This run uses the IHP SG13G2 PDK with a modified .lib file. The gates' delay, capacitance and power values were changed, so the results differ from those of the original IHP SG13G2. The other PDK files (.lef, .gds, wire RC) are unchanged.

--- src/rtl/fios_pkg.sv ---
// fios_pkg: shared types and defaults for the FIOS result unit.
//   state_t    - result unit FSM states
//   word_t     - one S_DEFAULT-bit operand/result word
//   S_DEFAULT  - default word width, NB_DEFAULT - default words per operand
package fios_pkg;
    localparam int S_DEFAULT = 16;
    localparam int NB_DEFAULT = 8;
    typedef enum logic [1:0] {IDLE, COLLECT, SUB, OUTPUT} state_t;
    typedef logic [S_DEFAULT-1:0] word_t;
endpackage

--- src/rtl/fios_result_unit_if.sv ---
// fios_result_unit_if: bundle of the result unit's PE, modulus-memory and output-stream signals.
//   master - the result unit: takes res_push_i/res_i/n_data_i/out_ready_i, drives the rest
//   slave  - the surrounding environment (PE chain, modulus memory, downstream sink)
interface fios_result_unit_if
    import fios_pkg::*;
#(
    parameter int S  = S_DEFAULT,
    parameter int NB = NB_DEFAULT,
    parameter int AW = $clog2(NB)
);
    logic          res_push_i;
    logic [S:0]    res_i;
    logic          n_rd_en_o;
    logic [AW-1:0] n_rd_addr_o;
    logic [S-1:0]  n_data_i;
    logic          out_valid_o;
    logic          out_ready_i;
    logic [S-1:0]  out_data_o;
    logic          out_last_o;
    logic          busy_o;
    logic          error_o;
    modport master (
        input  res_push_i, res_i, n_data_i, out_ready_i,
        output n_rd_en_o, n_rd_addr_o, out_valid_o, out_data_o, out_last_o, busy_o, error_o
    );
    modport slave (
        output res_push_i, res_i, n_data_i, out_ready_i,
        input  n_rd_en_o, n_rd_addr_o, out_valid_o, out_data_o, out_last_o, busy_o, error_o
    );
endinterface

--- src/rtl/fios_word_sub.sv ---
// fios_word_sub: word-serial subtract cell; d/bout = a - b - borrow, borrow registered between words.
//   clk, rst_n - clock, async active-low reset
//   en         - latch bout as the borrow for the next word
//   clr        - clear the borrow (start of a new multiword subtraction)
//   a, b       - minuend / subtrahend words
//   d, bout    - difference word and borrow out of the current word
module fios_word_sub #(
    parameter int S = 16
) (
    input  logic         clk,
    input  logic         rst_n,
    input  logic         en,
    input  logic         clr,
    input  logic [S-1:0] a,
    input  logic [S-1:0] b,
    output logic [S-1:0] d,
    output logic         bout
);
    logic borrow;
    // The sign bit of the (S+1)-bit difference is exactly the borrow out.
    assign {bout, d} = {1'b0, a} - {1'b0, b} - {{S{1'b0}}, borrow};
    always_ff @(posedge clk or negedge rst_n) begin
        if (!rst_n)
            borrow <= 1'b0;
        else if (clr)
            borrow <= 1'b0;
        else if (en)
            borrow <= bout;
    end
endmodule

--- src/rtl/fios_result_unit.sv ---
// fios_result_unit: normalises FIOS result blocks, applies the final conditional subtract of N, streams the result.
//   clock_i, reset_n_i - clock, async active-low reset
//   bus (master)       - res_push_i/res_i in; n_rd_en_o/n_rd_addr_o/n_data_i modulus read;
//                        out_valid_o/out_ready_i/out_data_o/out_last_o stream; busy_o, error_o status
module fios_result_unit
    import fios_pkg::*;
#(
    parameter int S  = S_DEFAULT,
    parameter int NB = NB_DEFAULT,
    parameter int AW = $clog2(NB)
) (
    input  logic            clock_i,
    input  logic            reset_n_i,
    fios_result_unit_if.master bus
);
    localparam int CW = AW + 1;
    localparam logic [CW-1:0] LAST = CW'(NB - 1);
    localparam logic [CW-1:0] PRE_LAST = CW'(NB - 2);
    localparam logic [CW-1:0] SUB_END = CW'(NB);
    state_t        state;
    logic [CW-1:0] cnt;
    logic [1:0]    carry;
    logic [1:0]    rtop;
    logic          sel_r;
    logic [S-1:0]  r_buf [NB];
    logic [S-1:0]  d_buf [NB];
    logic [S+1:0]  sum;
    logic [S-1:0]  diff;
    logic          bout;
    logic          sel_next;
    logic [AW-1:0] widx;
    logic [AW-1:0] cn;
    assign sum = {1'b0, bus.res_i} + {{S{1'b0}}, carry};
    // In SUB, cycle cnt consumes the modulus word requested in cycle cnt-1.
    assign widx = AW'(cnt - CW'(1));
    assign cn = AW'(cnt + CW'(1));
    // R < N exactly when the top carry cannot absorb the final borrow.
    assign sel_next = (rtop == 2'd0) && bout;
    fios_word_sub #(.S(S)) u_sub (
        .clk   (clock_i),
        .rst_n (reset_n_i),
        .en    (state == SUB && cnt != '0),
        .clr   (state != SUB),
        .a     (r_buf[widx]),
        .b     (bus.n_data_i),
        .d     (diff),
        .bout  (bout)
    );
    always_ff @(posedge clock_i or negedge reset_n_i) begin
        if (!reset_n_i) begin
            state           <= IDLE;
            cnt             <= '0;
            carry           <= '0;
            rtop            <= '0;
            sel_r           <= 1'b0;
            bus.n_rd_en_o   <= 1'b0;
            bus.n_rd_addr_o <= '0;
            bus.out_valid_o <= 1'b0;
            bus.out_data_o  <= '0;
            bus.out_last_o  <= 1'b0;
            bus.busy_o      <= 1'b0;
            bus.error_o     <= 1'b0;
        end else begin
            if (bus.res_push_i && (state == SUB || state == OUTPUT))
                bus.error_o <= 1'b1;
            case (state)
                IDLE: if (bus.res_push_i) begin
                    r_buf[0]   <= sum[S-1:0];
                    carry      <= sum[S+1:S];
                    cnt        <= CW'(1);
                    bus.busy_o <= 1'b1;
                    state      <= COLLECT;
                end
                COLLECT: if (bus.res_push_i) begin
                    r_buf[cnt[AW-1:0]] <= sum[S-1:0];
                    if (cnt == LAST) begin
                        rtop            <= sum[S+1:S];
                        carry           <= '0;
                        cnt             <= '0;
                        bus.n_rd_en_o   <= 1'b1;
                        bus.n_rd_addr_o <= '0;
                        state           <= SUB;
                    end else begin
                        carry <= sum[S+1:S];
                        cnt   <= cnt + CW'(1);
                    end
                end
                SUB: begin
                    if (cnt != '0)
                        d_buf[widx] <= diff;
                    if (cnt < LAST)
                        bus.n_rd_addr_o <= cn;
                    else begin
                        bus.n_rd_en_o   <= 1'b0;
                        bus.n_rd_addr_o <= '0;
                    end
                    if (cnt == SUB_END) begin
                        sel_r           <= sel_next;
                        cnt             <= '0;
                        bus.out_valid_o <= 1'b1;
                        bus.out_last_o  <= 1'b0;
                        bus.out_data_o  <= sel_next ? r_buf[0] : d_buf[0];
                        state           <= OUTPUT;
                    end else
                        cnt <= cnt + CW'(1);
                end
                OUTPUT: if (bus.out_ready_i) begin
                    if (cnt == LAST) begin
                        cnt             <= '0;
                        bus.out_valid_o <= 1'b0;
                        bus.out_last_o  <= 1'b0;
                        bus.out_data_o  <= '0;
                        bus.busy_o      <= 1'b0;
                        state           <= IDLE;
                    end else begin
                        cnt            <= cnt + CW'(1);
                        bus.out_last_o <= (cnt == PRE_LAST);
                        bus.out_data_o <= sel_r ? r_buf[cn] : d_buf[cn];
                    end
                end
                default: state <= IDLE;
            endcase
        end
    end
endmodule
--- src/flat_wrapper.sv ---
// flat-port wrapper written by rule: the top's interface ports become plain ports
module fios_result_unit_flat import fios_pkg::*;
#(
    parameter int S  = S_DEFAULT,
    parameter int NB = NB_DEFAULT,
    parameter int AW = $clog2(NB)
)
  (clock_i, reset_n_i, bus_res_push_i, bus_res_i, bus_n_data_i, bus_out_ready_i, bus_n_rd_en_o, bus_n_rd_addr_o, bus_out_valid_o, bus_out_data_o, bus_out_last_o, bus_busy_o, bus_error_o);
  fios_result_unit_if #(.S(S), .NB(NB), .AW(AW)) bus_i ();
  input  logic clock_i;
  input  logic reset_n_i;
  input wire logic [$bits(bus_i.res_push_i)-1:0] bus_res_push_i;
  input wire logic [$bits(bus_i.res_i)-1:0] bus_res_i;
  input wire logic [$bits(bus_i.n_data_i)-1:0] bus_n_data_i;
  input wire logic [$bits(bus_i.out_ready_i)-1:0] bus_out_ready_i;
  output wire logic [$bits(bus_i.n_rd_en_o)-1:0] bus_n_rd_en_o;
  output wire logic [$bits(bus_i.n_rd_addr_o)-1:0] bus_n_rd_addr_o;
  output wire logic [$bits(bus_i.out_valid_o)-1:0] bus_out_valid_o;
  output wire logic [$bits(bus_i.out_data_o)-1:0] bus_out_data_o;
  output wire logic [$bits(bus_i.out_last_o)-1:0] bus_out_last_o;
  output wire logic [$bits(bus_i.busy_o)-1:0] bus_busy_o;
  output wire logic [$bits(bus_i.error_o)-1:0] bus_error_o;
  assign bus_i.res_push_i = bus_res_push_i;
  assign bus_i.res_i = bus_res_i;
  assign bus_i.n_data_i = bus_n_data_i;
  assign bus_i.out_ready_i = bus_out_ready_i;
  assign bus_n_rd_en_o = bus_i.n_rd_en_o;
  assign bus_n_rd_addr_o = bus_i.n_rd_addr_o;
  assign bus_out_valid_o = bus_i.out_valid_o;
  assign bus_out_data_o = bus_i.out_data_o;
  assign bus_out_last_o = bus_i.out_last_o;
  assign bus_busy_o = bus_i.busy_o;
  assign bus_error_o = bus_i.error_o;
  fios_result_unit #(.S(S), .NB(NB), .AW(AW)) u_core (.clock_i(clock_i), .reset_n_i(reset_n_i), .bus(bus_i));
endmodule
--- config.mk ---
export PLATFORM = ihp-sg13g2
export DESIGN_NAME = fios_result_unit_flat
export DESIGN_NICKNAME = d
export VERILOG_FILES = /design/src/rtl/fios_pkg.sv /design/src/rtl/fios_result_unit_if.sv /design/src/rtl/fios_word_sub.sv /design/src/rtl/fios_result_unit.sv /design/src/flat_wrapper.sv
export SDC_FILE = /design/constraint.sdc
export NUM_CORES = 1
export LEC_CHECK = 0
export ABC_AREA = 1
export BUFFER_PORTS_ARGS = -buffer_cell sg13g2_buf_1
export CAP_MARGIN = 20
export CORE_MARGIN = 22
export CORE_UTILIZATION = 45
export DETAILED_ROUTE_END_ITERATION = 16
export LIB_FILES = /design/modified/sg13g2_stdcell_typ_1p20V_25C.lib
export PLACE_DENSITY_LB_ADDON = 0.12
export RECOVER_POWER = 100
export SYNTH_ARGS = -nofsm -noshare
export SYNTH_HDL_FRONTEND = slang
export SYNTH_HIERARCHICAL = 1
export SYNTH_SLANG_ARGS = --single-unit
--- constraint.sdc ---
create_clock -name clock_i -period 5.73 [get_ports clock_i]
set_clock_uncertainty 0.15 [all_clocks]
set_input_delay 0.573 -clock clock_i [delete_from_list [all_inputs] [get_ports clock_i]]
set_output_delay 0.573 -clock clock_i [all_outputs]
set_load 0.005 [all_outputs]
--- ihp-sg13g2_excerpts/config.mk ---
# Excerpt of ihp-sg13g2/config.mk
# The design's config.mk overrides what is set with ?=.
export DONT_USE_CELLS += \
sg13g2_lgcp_1 \
sg13g2_sighold \
sg13g2_slgcp_1 \
sg13g2_dfrbp_2
export IO_PLACER_V ?= Metal2
export IO_PLACER_H ?= Metal3
export CORE_MARGIN ?= 17.5
export PLACE_DENSITY ?= 0.65
export MIN_ROUTING_LAYER    ?= Metal2
export MAX_ROUTING_LAYER    ?= Metal5
--- ihp-sg13g2_excerpts/tech.lef ---
# Excerpt of ihp-sg13g2/lef/sg13g2_tech.lef
LAYER Metal2
  TYPE ROUTING ;
  DIRECTION VERTICAL ;
  PITCH 0.48 ;
  WIDTH 0.20 ;
END Metal2
LAYER Metal3
  TYPE ROUTING ;
  DIRECTION HORIZONTAL ;
  PITCH 0.42 ;
  WIDTH 0.20 ;
END Metal3
LAYER Metal4
  TYPE ROUTING ;
  DIRECTION VERTICAL ;
  PITCH 0.48 ;
  WIDTH 0.20 ;
END Metal4
LAYER Metal5
  TYPE ROUTING ;
  DIRECTION HORIZONTAL ;
  PITCH 0.42 ;
  WIDTH 0.20 ;
END Metal5
# Excerpt of ihp-sg13g2/lef/sg13g2_stdcell.lef
SITE CoreSite
  CLASS CORE ;
  SIZE 0.48 BY 3.78 ;
END CoreSite
--- ihp-sg13g2_excerpts/setRC.tcl ---
# Excerpt of ihp-sg13g2/setRC.tcl
# kohm/um and pF/um, for estimates until the routed wires are extracted.
set_layer_rc -layer Metal2 -resistance 2.53519E-03 -capacitance 1.69121E-04
set_layer_rc -layer Metal3 -resistance 1.54329E-03 -capacitance 1.82832E-04
set_layer_rc -layer Metal4 -resistance 6.31424E-04 -capacitance 1.66454E-04
set_layer_rc -layer Metal5 -resistance 6.84051E-04 -capacitance 8.57431E-05
set_wire_rc -signal -resistance 2.07259E-03 -capacitance 1.73072E-04
set_wire_rc -clock -resistance 2.48603E-03 -capacitance 1.44812E-04
--- ihp-sg13g2_excerpts/modified/cells.lib ---
/* Modified .lib (not the original IHP SG13G2 values) */
/* Excerpt of the modified library that the flow read. Cells: for some kinds of gate, the type with
   the most total area after synthesis. It also covers part of the worst setup path after layout.
   Some of that path's arcs have their delay table, with only the index points near the path's slews
   and loads. Where several tables fit an arc's edges, the slowest sets its delay; tables that set
   no delay on this path are left out. The other tables are samples, cut to their first index
   points. Other cells, attributes and tables are omitted. */
/* /design/modified/sg13g2_stdcell_typ_1p20V_25C.lib (modified) */
library (sg13g2_stdcell_typ_1p20V_25C) {
  delay_model : table_lookup;
  capacitive_load_unit (1,pf);
  leakage_power_unit : "1pW";
  time_unit : "1ns";
  voltage_unit : "1V";
  input_threshold_pct_fall : 50;
  input_threshold_pct_rise : 50;
  nom_voltage : 1.2;
  output_threshold_pct_fall : 50;
  output_threshold_pct_rise : 50;
  slew_lower_threshold_pct_fall : 20;
  slew_lower_threshold_pct_rise : 20;
  slew_upper_threshold_pct_fall : 80;
  slew_upper_threshold_pct_rise : 80;
  power_lut_template (POWER_7x7ds1) {
    variable_1 : input_transition_time;
    variable_2 : total_output_net_capacitance;
  }
  lu_table_template (TIMING_DELAY_7x7ds1) {
    variable_1 : input_net_transition;
    variable_2 : total_output_net_capacitance;
  }
  power_lut_template (passive_POWER_7x1ds1) {
    variable_1 : input_transition_time;
  }
  cell (sg13g2_a21o_1) {
    area : 12.7008;
    pin (X) {
      direction : "output";
      function : "((A1*A2)+B1)";
      max_capacitance : 0.3;
      timing () {
        related_pin : "B1";
        timing_sense : positive_unate;
        timing_type : combinational;
        when : "(A1 * !A2)";
        cell_rise (TIMING_DELAY_7x7ds1) {
          index_1 ("0.0186, 0.0966, 0.174");
          index_2 ("0.001, 0.0234");
          values ( \
            "0.0592412, 0.133484", \
            "0.0973824, 0.173373", \
            "0.121184, 0.199788" \
          );
        }
      }
    }
    pin (A1) {
      direction : "input";
      capacitance : 0.0025817;
    }
    pin (A2) {
      direction : "input";
      capacitance : 0.00266697;
    }
    pin (B1) {
      direction : "input";
      capacitance : 0.00250005;
    }
  }
  cell (sg13g2_a21oi_1) {
    area : 9.072;
    cell_leakage_power : 84.713;
    pin (Y) {
      direction : "output";
      function : "!((A1*A2)+B1)";
      max_capacitance : 0.3;
    }
    pin (A1) {
      direction : "input";
      capacitance : 0.00286322;
    }
    pin (A2) {
      direction : "input";
      capacitance : 0.00289702;
    }
    pin (B1) {
      direction : "input";
      capacitance : 0.00273438;
    }
  }
  cell (sg13g2_and2_1) {
    area : 9.072;
    cell_leakage_power : 121.097;
    pin (X) {
      direction : "output";
      function : "(A*B)";
      max_capacitance : 0.3;
    }
    pin (A) {
      direction : "input";
      capacitance : 0.00205947;
    }
    pin (B) {
      direction : "input";
      capacitance : 0.00205426;
    }
  }
  cell (sg13g2_and3_1) {
    area : 12.7008;
    pin (X) {
      direction : "output";
      function : "(A*B*C)";
      max_capacitance : 0.3;
      timing () {
        related_pin : "C";
        timing_sense : positive_unate;
        timing_type : combinational;
        cell_rise (TIMING_DELAY_7x7ds1) {
          index_1 ("0.0186, 0.0966");
          index_2 ("0.001, 0.0234");
          values ( \
            "0.113263, 0.196156", \
            "0.1452, 0.228812" \
          );
        }
      }
    }
    pin (A) {
      direction : "input";
      capacitance : 0.00205393;
    }
    pin (B) {
      direction : "input";
      capacitance : 0.00203667;
    }
    pin (C) {
      direction : "input";
      capacitance : 0.00204321;
    }
  }
  cell (sg13g2_buf_1) {
    area : 7.2576;
    cell_leakage_power : 104.801;
    pin (X) {
      direction : "output";
      function : "A";
      max_capacitance : 0.3;
      timing () {
        related_pin : "A";
        timing_sense : positive_unate;
        timing_type : combinational;
        cell_rise (TIMING_DELAY_7x7ds1) {
          index_1 ("0.0186, 0.0966, 0.174, 0.3294");
          index_2 ("0.039, 0.0648, 0.108");
          values ( \
            "0.173191, 0.251593, 0.382556", \
            "0.210234, 0.288512, 0.419676", \
            "0.233634, 0.312044, 0.443033", \
            "0.268343, 0.346399, 0.477234" \
          );
        }
      }
    }
    pin (A) {
      direction : "input";
      capacitance : 0.0026708;
    }
  }
  cell (sg13g2_dfrbpq_1) {
    area : 48.9888;
    cell_leakage_power : 377.782;
    pin (Q) {
      direction : "output";
      function : "IQ";
      max_capacitance : 0.3;
      timing () {
        related_pin : "CLK";
        timing_sense : non_unate;
        timing_type : rising_edge;
        cell_fall (TIMING_DELAY_7x7ds1) {
          index_1 ("0.0186, 0.0966, 0.174");
          index_2 ("0.001, 0.0234");
          values ( \
            "0.155828, 0.211209", \
            "0.193813, 0.249322", \
            "0.219349, 0.274828" \
          );
        }
      }
    }
    pin (CLK) {
      direction : "input";
      capacitance : 0.00252041;
      internal_power () {
        rise_power (passive_POWER_7x1ds1) {
          index_1 ("0.0186, 0.0966, 0.174");
          values ( \
            "0.0101631, 0.00980766, 0.00983195" \
          );
        }
      }
    }
    pin (D) {
      direction : "input";
      capacitance : 0.00129185;
    }
    pin (RESET_B) {
      direction : "input";
      capacitance : 0.00462886;
    }
    ff (IQ,IQN) {
      clear : "RESET_B'";
      clocked_on : "CLK";
      next_state : "D";
    }
  }
  cell (sg13g2_inv_1) {
    area : 5.4432;
    cell_leakage_power : 39.062;
    pin (Y) {
      direction : "output";
      function : "!(A)";
      max_capacitance : 0.3;
      timing () {
        related_pin : "A";
        timing_sense : negative_unate;
        timing_type : combinational;
        cell_fall (TIMING_DELAY_7x7ds1) {
          index_1 ("0.0966, 0.174, 0.3294");
          index_2 ("0.001, 0.0234, 0.039, 0.0648, 0.108");
          values ( \
            "0.0575421, 0.170882, 0.225449, 0.309807, 0.448059", \
            "0.0730899, 0.220248, 0.284449, 0.376794, 0.519062", \
            "0.0927537, 0.294118, 0.376939, 0.489012, 0.649197" \
          );
        }
      }
    }
    pin (A) {
      direction : "input";
      capacitance : 0.00255203;
    }
  }
  cell (sg13g2_mux2_1) {
    area : 18.144;
    cell_leakage_power : 236.485;
    pin (X) {
      direction : "output";
      function : "(!S*A0)+(S*A1)";
      max_capacitance : 0.3;
      timing () {
        related_pin : "A0";
        timing_sense : positive_unate;
        timing_type : combinational;
        cell_rise (TIMING_DELAY_7x7ds1) {
          index_1 ("0.0186, 0.0966, 0.174");
          index_2 ("0.001, 0.0234, 0.039");
          values ( \
            "0.103424, 0.195873, 0.253983", \
            "0.149915, 0.242799, 0.301036", \
            "0.181552, 0.275605, 0.334029" \
          );
        }
      }
    }
    pin (A0) {
      direction : "input";
      capacitance : 0.00272494;
    }
    pin (A1) {
      direction : "input";
      capacitance : 0.00282692;
    }
    pin (S) {
      direction : "input";
      capacitance : 0.0049493;
    }
  }
  cell (sg13g2_nand2_1) {
    area : 7.2576;
    cell_leakage_power : 34.9356;
    pin (Y) {
      direction : "output";
      function : "!(A*B)";
      max_capacitance : 0.3;
      timing () {
        related_pin : "A";
        timing_sense : negative_unate;
        timing_type : combinational;
        cell_fall (TIMING_DELAY_7x7ds1) {
          index_1 ("0.0186, 0.0966");
          index_2 ("0.001, 0.0234, 0.039");
          values ( \
            "0.0256269, 0.105521, 0.159701", \
            "0.0449915, 0.140759, 0.19565" \
          );
        }
      }
      internal_power () {
        related_pin : "B";
        rise_power (POWER_7x7ds1) {
          index_1 ("0.0186, 0.0966");
          index_2 ("0.001, 0.0234, 0.039");
          values ( \
            "0.00120843, 0.00129983, 0.00128454", \
            "0.00111393, 0.0012155, 0.00121872" \
          );
        }
      }
    }
    pin (A) {
      direction : "input";
      capacitance : 0.00300137;
    }
    pin (B) {
      direction : "input";
      capacitance : 0.00309724;
    }
  }
  cell (sg13g2_nor2_1) {
    area : 7.2576;
    cell_leakage_power : 62.1926;
    pin (Y) {
      direction : "output";
      function : "!(A+B)";
      max_capacitance : 0.3;
    }
    pin (A) {
      direction : "input";
      capacitance : 0.00352719;
    }
    pin (B) {
      direction : "input";
      capacitance : 0.00338611;
    }
  }
  cell (sg13g2_nor2b_1) {
    area : 9.072;
    pin (Y) {
      direction : "output";
      function : "!(A+!B_N)";
      max_capacitance : 0.3;
      timing () {
        related_pin : "A";
        timing_sense : negative_unate;
        timing_type : combinational;
        cell_fall (TIMING_DELAY_7x7ds1) {
          index_1 ("0.0966, 0.174, 0.3294");
          index_2 ("0.001, 0.0234");
          values ( \
            "0.0465255, 0.129371", \
            "0.0588398, 0.166482", \
            "0.07426, 0.221993" \
          );
        }
      }
    }
    pin (A) {
      direction : "input";
      capacitance : 0.00339124;
    }
    pin (B_N) {
      direction : "input";
      capacitance : 0.00262848;
    }
  }
  cell (sg13g2_o21ai_1) {
    area : 9.072;
    cell_leakage_power : 93.7136;
    pin (Y) {
      direction : "output";
      function : "!((A1+A2)*B1)";
      max_capacitance : 0.3;
      timing () {
        related_pin : "A2";
        timing_sense : negative_unate;
        timing_type : combinational;
        cell_rise (TIMING_DELAY_7x7ds1) {
          index_1 ("0.0966, 0.174, 0.3294");
          index_2 ("0.001, 0.0234");
          values ( \
            "0.115146, 0.33011", \
            "0.14219, 0.375701", \
            "0.181207, 0.460455" \
          );
        }
      }
      internal_power () {
        related_pin : "B1";
        rise_power (POWER_7x7ds1) {
          index_1 ("0.0186, 0.0966");
          index_2 ("0.001, 0.0234");
          values ( \
            "0.000914854, 0.00119228", \
            "0.000832005, 0.00106478" \
          );
        }
      }
    }
    pin (A1) {
      direction : "input";
      capacitance : 0.00357384;
    }
    pin (A2) {
      direction : "input";
      capacitance : 0.00354104;
    }
    pin (B1) {
      direction : "input";
      capacitance : 0.00340221;
    }
  }
  cell (sg13g2_or3_1) {
    area : 12.7008;
    cell_leakage_power : 98.7576;
    pin (X) {
      direction : "output";
      function : "(A+B+C)";
      max_capacitance : 0.3;
      timing () {
        related_pin : "A";
        timing_sense : positive_unate;
        timing_type : combinational;
        cell_rise (TIMING_DELAY_7x7ds1) {
          index_1 ("0.0186, 0.0966, 0.174");
          index_2 ("0.001, 0.0234");
          values ( \
            "0.0929612, 0.190364", \
            "0.151836, 0.249807", \
            "0.191864, 0.291407" \
          );
        }
      }
    }
    pin (A) {
      direction : "input";
      capacitance : 0.00280177;
    }
    pin (B) {
      direction : "input";
      capacitance : 0.00272984;
    }
    pin (C) {
      direction : "input";
      capacitance : 0.00259533;
    }
  }
  cell (sg13g2_tiehi) {
    area : 7.2576;
    cell_leakage_power : 52.8402;
    pin (L_HI) {
      direction : "output";
      function : "1";
    }
  }
  cell (sg13g2_xnor2_1) {
    area : 14.5152;
    cell_leakage_power : 107.122;
    pin (Y) {
      direction : "output";
      function : "!(A^B)";
      max_capacitance : 0.3;
      timing () {
        related_pin : "A";
        timing_sense : non_unate;
        timing_type : combinational;
        cell_rise (TIMING_DELAY_7x7ds1) {
          index_1 ("0.0186, 0.0966");
          index_2 ("0.001, 0.0234");
          values ( \
            "0.0440608, 0.150996", \
            "0.0663696, 0.177052" \
          );
        }
      }
    }
    pin (A) {
      direction : "input";
      capacitance : 0.00607153;
    }
    pin (B) {
      direction : "input";
      capacitance : 0.00549537;
    }
  }
}
(results with the modified .lib)
Yosys cells after proc, flatten, opt, wreduce, memory -nomap -nowiden --
Memory sizes are Yosys's and may differ from the RTL's. Cells that the tools add are included.
Operators by class: multipliers 0, order comparisons 1, reductions and logical operators 26, muxes and demuxes 54, divide/modulo/power cells 0, bitwise gates (word level) 0, add/subtract/negate cells 5, eq/ne operators 14, shift-type cells 0
Operators with widths (number):
- two-way mux 16 bit | 6
- one-hot mux 16 bit (2 select lines) | 1
- two-way mux 1 bit | 21
- two-way mux 4 bit | 5
- adder 17 x 2 -> 18 bit | 1
- two-way mux 2 bit | 9
- subtractor 16 x 16 -> 17 bit | 1
- subtractor 17 x 1 -> 17 bit | 1
- one-hot mux 4 bit (4 select lines) | 1
- OR reduction 16 bit | 1
- AND reduction 3 bit | 5
- inequality test 2 bit, second input constant | 7
- two-way mux 3 bit | 4
- AND reduction 4 bit | 3
- nonzero test 2 bit | 5
- == test 4 x 3 -> 1 bit, second input constant | 2
- one-hot mux 1 bit (2 select lines) | 4
- one-hot mux 2 bit (4 select lines) | 1
- logical AND 1 bit | 6
- one-hot mux 3 bit (2 select lines) | 1
- AND reduction 6 bit | 1
- adder 4 x 1 -> 4 bit, second input constant | 1
- == test 2 bit, second input constant | 2
- == test 4 bit, second input constant | 1
- 9 further kinds | 10
Storage, ports and cells: memories 2, bits in latches 0, input bits 37, flip-flop bits (word level) 36, word-level logic and storage cells 115, memory bits (read-only) 0, memory bits (writable) 256
Memory list:
- u_core.d_buf | depth 8, bits a word 16, read ports 2, clocked after memory_dff 0, wr ports 1, RTL line fios_result_unit.sv:26 | logic [S-1:0] d_buf [NB];
- u_core.r_buf | depth 8, bits a word 16, read ports 3, clocked after memory_dff 0, wr ports 1, RTL line fios_result_unit.sv:25 | logic [S-1:0] r_buf [NB];

Logic depth before layout (Yosys ltp) --
An unclocked memory read counts as a cell.
depth after elaboration 8, gate-level depth with buffers 39, gate-level depth less buffers 34

Cells and area by module --
The synthesis kept the hierarchy.
By module, submodules not included:
- fios_result_unit | cells each 1708, times used 1, area each 26415.8 um^2
- fios_word_sub | cells each 138, times used 1, area each 1451.5 um^2

Least setup slack after synthesis --
No wires, ideal clock.
path kind flip-flop to flip-flop, start point register u_core.cnt[0], end point register, netlist name u_core/bus.out_data_o[1], cell stages (with the launch flop) 38, clock period less this slack 3.377 ns, arrival 3.102 ns, required time 5.455 ns, setup slack 2.353 ns, library setup time 0.125 ns, path through dfrbpq_1 -> buf_4 -> nand2_1 -> buf_4 -> inv_2 -> nor2_1 -> buf_2 -> inv_2 -> nor2_2 -> inv_2 -> o21ai_1 -> a21oi_1 -> o21ai_1 -> xnor2_1 -> xnor2_1 -> nor2_2 -> nand2_2 -> nand3_1 -> [2 not listed] -> nand2_2 -> nand2_2 -> nand2_2 -> nand2_2 -> nand2_2 -> nand2_2 -> nand2_2 -> nand2_2 -> nand2_1 -> and3_1 -> buf_1 -> inv_1 -> buf_1 -> o21ai_1 -> a21o_1 -> nand3_1 -> o21ai_1 -> inv_1
Between the ends: cells in the longest elaborated chain, start to end 8
Ends and longest elaborated chain:
- start: declaration | RTL line fios_result_unit.sv:21 | logic [CW-1:0] cnt;
- start signal: assignment | RTL line fios_result_unit.sv:85 | cnt <= cnt + CW'(1);
- start signal: assignment | RTL line fios_result_unit.sv:105 | cnt <= cnt + CW'(1);
- start signal: assignment | RTL line fios_result_unit.sv:116 | cnt <= cnt + CW'(1);
- subtractor 3 x 1 -> 3 bit | RTL line fios_result_unit.sv:35 | assign widx = AW'(cnt - CW'(1));
- memory read (8 x 16 bit)
- subtractor 16 x 16 -> 17 bit | RTL line fios_word_sub.sv:21 | assign {bout, d} = {1'b0, a} - {1'b0, b} - {{S{1'b0}}, borrow};
- subtractor 17 x 1 -> 17 bit | RTL line fios_word_sub.sv:21
- via u_core.bout | RTL line fios_result_unit.sv:29 | logic bout;
- logical AND 1 bit | RTL line fios_result_unit.sv:38 | assign sel_next = (rtop == 2'd0) && bout;
- two-way mux 16 bit | RTL line fios_result_unit.sv:102 | bus.out_data_o <= sel_next ? r_buf[0] : d_buf[0];
- two-way mux 16 bit | RTL line fios_result_unit.sv:97 | if (cnt == SUB_END) begin
- one-hot mux 16 bit (2 select lines) | RTL line fios_result_unit.sv:66 | case (state)
The timed path passes the listed nets, and every way through them passes these cells. The select of a mux whose other input is x is not followed. A chain may end at the register's enable or synchronous reset.

Worst setup path in the final report --
start point register u_core.cnt[1], end point register, netlist name u_core/bus.out_data_o[1]
Between the ends: cells in the longest elaborated chain, start to end 8
Ends and longest elaborated chain (RTL line):
- subtractor 3 x 1 -> 3 bit | fios_result_unit.sv:35
- memory read (8 x 16 bit)
- subtractor 16 x 16 -> 17 bit | fios_word_sub.sv:21
- subtractor 17 x 1 -> 17 bit | fios_word_sub.sv:21
- via u_core.bout | fios_result_unit.sv:29
- logical AND 1 bit | fios_result_unit.sv:38
- two-way mux 16 bit | fios_result_unit.sv:102
- two-way mux 16 bit | fios_result_unit.sv:97
- one-hot mux 16 bit (2 select lines) | fios_result_unit.sv:66
The timed path passes the listed nets, and every way through them passes these cells. The select of a mux whose other input is x is not followed.

Use of the excerpt's cells after synthesis --
Instances and area:
- dfrbpq_1 | number 292, total area 14304.7 um^2
- nand2_1 | number 416, total area 3019.2 um^2
- o21ai_1 | number 267, total area 2422.2 um^2
- a21oi_1 | number 113, total area 1025.1 um^2
- mux2_1 | number 53, total area 961.6 um^2
- nor2_1 | number 127, total area 921.7 um^2
- inv_1 | number 139, total area 756.6 um^2
- buf_1 | number 68, total area 493.5 um^2
- xnor2_1 | number 33, total area 479.0 um^2
- a21o_1 | number 13, total area 165.1 um^2
- nor2b_1 | number 14, total area 127.0 um^2
- and2_1 | number 2, total area 18.1 um^2
- and3_1 | number 1, total area 12.7 um^2
- or3_1 | number 1, total area 12.7 um^2
- tiehi | number 1, total area 7.3 um^2
- other types (17) | number 306, total area 3140.7 um^2
- all cells | number 1846, total area 27867.3 um^2

Slew, load and delay along the final worst setup path --
Extracted parasitics: loads include the wires, and delays are computed at the effective capacitance, not at the whole load.
Start of the path: path kind flip-flop to flip-flop, launch clock arrival 0.3628 ns
Arc by arc:
- dfrbpq_1 | arc CLK to Q, transitions rise to fall, input wire delay 0.0000 ns, slew at the input 0.0322 ns, fanout 4, output load 0.0156 pF, cell delay 0.1986 ns
- nor2_1 | arc B to Y, transitions fall to rise, input wire delay 0.0001 ns, slew at the input 0.0565 ns, fanout 4, output load 0.0317 pF, cell delay 0.2511 ns
- buf_1 | arc A to X, transitions rise to rise, input wire delay 0.0007 ns, slew at the input 0.2926 ns, fanout 8, output load 0.0463 pF, cell delay 0.2816 ns
- inv_1 | arc A to Y, transitions rise to fall, input wire delay 0.0008 ns, slew at the input 0.2118 ns, fanout 6, output load 0.0564 pF, cell delay 0.3706 ns
- nor2_1 | arc B to Y, transitions fall to rise, input wire delay 0.0033 ns, slew at the input 0.2991 ns, fanout 3, output load 0.0138 pF, cell delay 0.2141 ns
- inv_1 | arc A to Y, transitions rise to fall, input wire delay 0.0002 ns, slew at the input 0.1872 ns, fanout 2, output load 0.0078 pF, cell delay 0.1208 ns
- nand2_1 | arc A to Y, transitions fall to rise, input wire delay 0.0000 ns, slew at the input 0.0848 ns, fanout 3, output load 0.0144 pF, cell delay 0.0761 ns
- buf_1 | arc A to X, transitions rise to rise, input wire delay 0.0002 ns, slew at the input 0.0797 ns, fanout 7, output load 0.0392 pF, cell delay 0.2022 ns
- a221oi_1 | arc A2 to Y, transitions rise to fall, input wire delay 0.0011 ns, slew at the input 0.1797 ns, fanout 1, output load 0.0056 pF, cell delay 0.1532 ns
- o21ai_1 | arc B1 to Y, transitions fall to rise, input wire delay 0.0001 ns, slew at the input 0.1097 ns, fanout 2, output load 0.0149 pF, cell delay 0.1507 ns
- nor2b_1 | arc A to Y, transitions rise to fall, input wire delay 0.0002 ns, slew at the input 0.2502 ns, fanout 4, output load 0.0197 pF, cell delay 0.1725 ns
- nor2_1 | arc A to Y, transitions fall to rise, input wire delay 0.0002 ns, slew at the input 0.1340 ns, fanout 2, output load 0.0110 pF, cell delay 0.1478 ns
- [10 not listed]
- nand2_1 | arc A to Y, transitions rise to fall, input wire delay 0.0000 ns, slew at the input 0.0293 ns, fanout 3, output load 0.0203 pF, cell delay 0.0987 ns
- nand2_1 | arc A to Y, transitions fall to rise, input wire delay 0.0004 ns, slew at the input 0.1082 ns, fanout 1, output load 0.0035 pF, cell delay 0.0470 ns
- nand2_1 | arc A to Y, transitions rise to fall, input wire delay 0.0000 ns, slew at the input 0.0356 ns, fanout 2, output load 0.0074 pF, cell delay 0.0538 ns
- nand2_1 | arc A to Y, transitions fall to rise, input wire delay 0.0001 ns, slew at the input 0.0531 ns, fanout 1, output load 0.0049 pF, cell delay 0.0380 ns
- and3_1 | arc C to X, transitions rise to rise, input wire delay 0.0000 ns, slew at the input 0.0339 ns, fanout 5, output load 0.0198 pF, cell delay 0.1892 ns
- inv_1 | arc A to Y, transitions rise to fall, input wire delay 0.0002 ns, slew at the input 0.1064 ns, fanout 6, output load 0.0226 pF, cell delay 0.1724 ns
- buf_1 | arc A to X, transitions fall to fall, input wire delay 0.0003 ns, slew at the input 0.1379 ns, fanout 7, output load 0.0325 pF, cell delay 0.1891 ns
- o21ai_1 | arc A2 to Y, transitions fall to rise, input wire delay 0.0008 ns, slew at the input 0.1167 ns, fanout 1, output load 0.0035 pF, cell delay 0.1471 ns
- a21o_1 | arc B1 to X, transitions rise to rise, input wire delay 0.0000 ns, slew at the input 0.1105 ns, fanout 1, output load 0.0039 pF, cell delay 0.1116 ns
- nand3_1 | arc C to Y, transitions rise to fall, input wire delay 0.0000 ns, slew at the input 0.0376 ns, fanout 1, output load 0.0061 pF, cell delay 0.0804 ns
- o21ai_1 | arc B1 to Y, transitions fall to rise, input wire delay 0.0000 ns, slew at the input 0.0736 ns, fanout 1, output load 0.0042 pF, cell delay 0.0736 ns
- inv_1 | arc A to Y, transitions rise to fall, input wire delay 0.0000 ns, slew at the input 0.1176 ns, fanout 1, output load 0.0025 pF, cell delay 0.0698 ns
End of the path: arrival 4.6876 ns, required time 5.8129 ns, setup slack 1.1254 ns

(results with the modified .lib)
==> results.md <==
- Status: finished clean
- Drt drc: 0
- Worst path slowest cell: inv_1
- Final hold violations: 0
- Gpl congestion: 0.4874
- Max stage delay on crit path: 0.37 ns
- Most used cell, CP: nand2_1
- FMAX: ~0.22 GHz
- Cell area after synthesis: ~28000 um^2
- IO Pins: 61
- Antenna diode count: 0
- Final Slew Violations: 0
- Post-DP HPWL: between 40 and 50 mm
- Row count: 65
- Warnings from Yosys: 5
- CP Buf/Inv Count: 7
- Fillers: 3550
- Synth cell types: 32
- Sequential element share of the synthesized area: between 50% and 60%
- GRT overflow: 0
- Slew margin rel.: 77.81%
- Max-fanout violation count: 0
- Port buffer count: 60
- Worst-path clk slew: about 0.030 ns
- H-tree Lvls: 3
- Post-CTS setup buffers: 0
- CP Capture Type: flip-flop
- Max_cap viols: 0
- Pre-Repair DR Iteration Count: 5
- CTS Root Cell: buf_8
- First-pass GRT wire length: ~90 mm
- Multi-input combinational cell area: between 10000 and 15000 um^2
- Critical Path RT: around 5.8 ns
- CP Max Fanout: 8
- Worst hold slack: 0.1282 ns
- Crit path launch type: flip-flop
- Worst slew pin tran: 0.5564 ns
- Yosys reg bits: a little under 300
- Fraction of layout cells with a size suffix above 1: under 10%
- Dpl ws: 1.557 ns
- Initial core utilization: 45.62%
- Avg WL per Cell: between 20 and 30 um
- Tot GR Track Use: ~8.8%
- RSZ-0062 raised after global routing: no
- DIE WIDTH: 292.9 um
- Period Utilization, post-route: 80.36%
- Total CTS buffers: 46
- Syn avg cell area: 15.10 um^2
- Clk sinks: about 300
- Final WL: 57.70 mm
- Post-Syn Instances: 1846
- Vias in the first global route: ~13000
- CTS tree: built
- CP top delay family: simple AND/OR/NAND/NOR gates
- Worst EP arrival: 4.69 ns
- CP Class: reg -> reg
- HP Class: reg -> reg
- Hold-fix buffers, CTS: 0
- Final setup fails: 0
- Die ar.: 85760 um^2
- Largest net degree at the start of global routing: 9
- Area delta synth->final: 15.93%
- Initial antenna violation count: 0
- Cts repair resizes: 0
- Clock insertion delay at the later pin of the skew report: 0.37 ns
- Post-DR vias/cell: ~5.8
- Setup TNS: 0 ns
- Die Y: around 300 um
- Tap cells: 0
- Fin nets: 2292
- Time the worst path needs with I/O delays and setup: 4.605 ns
- Iter 0 DRT Violations: 609
- Clk buf depth: 3
- Storage cell area: 14300 um^2
- Final WS setup: 1.125 ns
- Core Box Area: 61090 um^2
- ANT nets after route: 0
- DR vias: roughly 13000
## synth_stat cells
master / count / area, um^2
or3_1: 1 / 12.70
nor2_2: 9 / 97.98
buf_2: 21 / 190.5
a21o_1: 13 / 165.1
nand4_1: 30 / 326.6
buf_1: 68 / 493.5
mux2_1: 53 / 961.6
dfrbpq_1: 292 / 14300
and3_1: 1 / 12.70
a21oi_2: 2 / 29.03
o21ai_1: 267 / 2422
xnor2_1: 33 / 479.0
nor4_1: 1 / 10.89
nand3b_1: 2 / 25.40
nor2b_1: 14 / 127.0
a22oi_1: 1 / 10.85
inv_1: 139 / 756.6
nor3_1: 4 / 36.29
xor2_1: 16 / 232.2
a221oi_1: 15 / 217.7
nor2_1: 127 / 921.7
inv_2: 10 / 72.58
nand3_1: 93 / 843.7
and2_1: 2 / 18.14
nand2_1: 416 / 3019
buf_4: 12 / 174.2
tiehi: 1 / 7.258
nor2b_2: 4 / 50.80
nand2b_1: 69 / 626.0
nand2_2: 15 / 163.3
a21oi_1: 113 / 1025
nor3_2: 2 / 32.66
## worst paths after layout
check                                      startpoint                                    to  slack, ns  depth (start not counted)
min reg2reg                u_core/rtop[0]$_DFFE_PN0P_            u_core/rtop[0]$_DFFE_PN0P_       0.13                          2
min in group asynchronous                   reset_n_i  u_core/bus.out_data_o[6]$_DFFE_PN0P_       0.77                          2
min                        u_core/rtop[0]$_DFFE_PN0P_            u_core/rtop[0]$_DFFE_PN0P_       0.13                          2
max reg2reg                 u_core/cnt[1]$_DFFE_PN0P_  u_core/bus.out_data_o[1]$_DFFE_PN0P_       1.13                         33
max                         u_core/cnt[1]$_DFFE_PN0P_  u_core/bus.out_data_o[1]$_DFFE_PN0P_       1.13                         33
max in group asynchronous                   reset_n_i           u_core/state[0]$_DFFE_PN0P_       4.12                          4
## registers in the layout, summed over array words and instances (netlist names)
signal                  flops
u_core/bus.out_last_o       1
u_core/r_buf              128
u_core/state                2
u_core/sel_r                1
u_core/u_sub/borrow         1
u_core/bus.error_o          1
u_core/rtop                 2
u_core/bus.n_rd_addr_o      3
u_core/cnt                  4
u_core/bus.out_data_o      16
u_core/bus.busy_o           1
u_core/bus.n_rd_en_o        1
u_core/bus.out_valid_o      1
u_core/carry                2
u_core/d_buf              128
## layer usage
| metal | global-route usage, % | vias to the layer above | routed length, um |
|---|---|---|---|
| Metal4 | 0.1161 | 2 | 2056 |
| Metal1 | - | 6855 | - |
| Metal5 | 0 | - | 2 |
| Metal3 | 14.75 | 311 | 26420 |
| Metal2 | 20.80 | 5820 | 29220 |
## layout by cell type, fill, tap and decap left out
| master | count |
|---|---|
| a22oi_1 | 1 |
| buf_8 | 10 |
| nand2_1 | 427 |
| o21ai_1 | 267 |
| nor2_2 | 4 |
| buf_1 | 207 |
| nor3_1 | 6 |
| and2_1 | 2 |
| tiehi | 256 |
| nor4_1 | 1 |
| a21o_1 | 13 |
| nand4_1 | 30 |
| inv_1 | 146 |
| inv_2 | 3 |
| a21oi_1 | 114 |
| nor2_1 | 132 |
| xnor2_1 | 33 |
| and3_1 | 1 |
| nand3_1 | 93 |
| xor2_1 | 16 |
| buf_16 | 40 |
| nand2_2 | 4 |
| dfrbpq_1 | 292 |
| nand2b_1 | 69 |
| mux2_1 | 53 |
| nor2b_1 | 18 |
| a21oi_2 | 1 |
| a221oi_1 | 15 |
| or3_1 | 1 |
| nand3b_1 | 2 |
## per-stage QoR
| step | utilization (%) | cells | area [um^2] |
|---|---|---|---|
| global placement | 49.70 | 2207 | 30360 |
| floorplan | - | 2101 | 29720 |
| CTS | 53.06 | 2257 | 32410 |
| finish | 52.88 | 2257 | 32310 |
| detailed placement | 49.70 | 2207 | 30360 |
| global route | 52.88 | 2257 | 32310 |
## cell type report
| class | instances | area share, % |
|---|---|---|
| Multi-Input combinational cell | 1303 | 36.45 |
| Tie cell | 256 | 5.751 |
| Inverter | 149 | 2.527 |
| Sequential cell | 292 | 44.28 |
| Clock buffer | 50 | 6.346 |
| Timing Repair Buffer | 207 | 4.650 |
## worst reg2reg max path: cells and delay by family (launching register included)
kind	cells	stage delay (ns)
DFF	1	0.20
and+or+nand+nor	21	2.10
AOI/OAI and AO/OA	5	0.63
buffers and inverters	7	1.40
## kinds of logic (layout without fill, tap and decap cells)
kind of cell / Yosys count / in the layout / synth area share [%]
XOR/XNOR: 49 / 49 / 2.552
multiplexers: 53 / 53 / 3.451
buffers and inverters: 250 / 406 / 6.055
other: 1 / 256 / 0.02604
AND/OR/NAND/NOR: 790 / 790 / 22.70
flip-flops: 292 / 292 / 51.33
AO/OA/AOI/OAI: 411 / 411 / 13.89
Power is left out: the tool's default activity adds up to more than one toggle a clock period on the data nets, which glitch-free logic cannot reach.
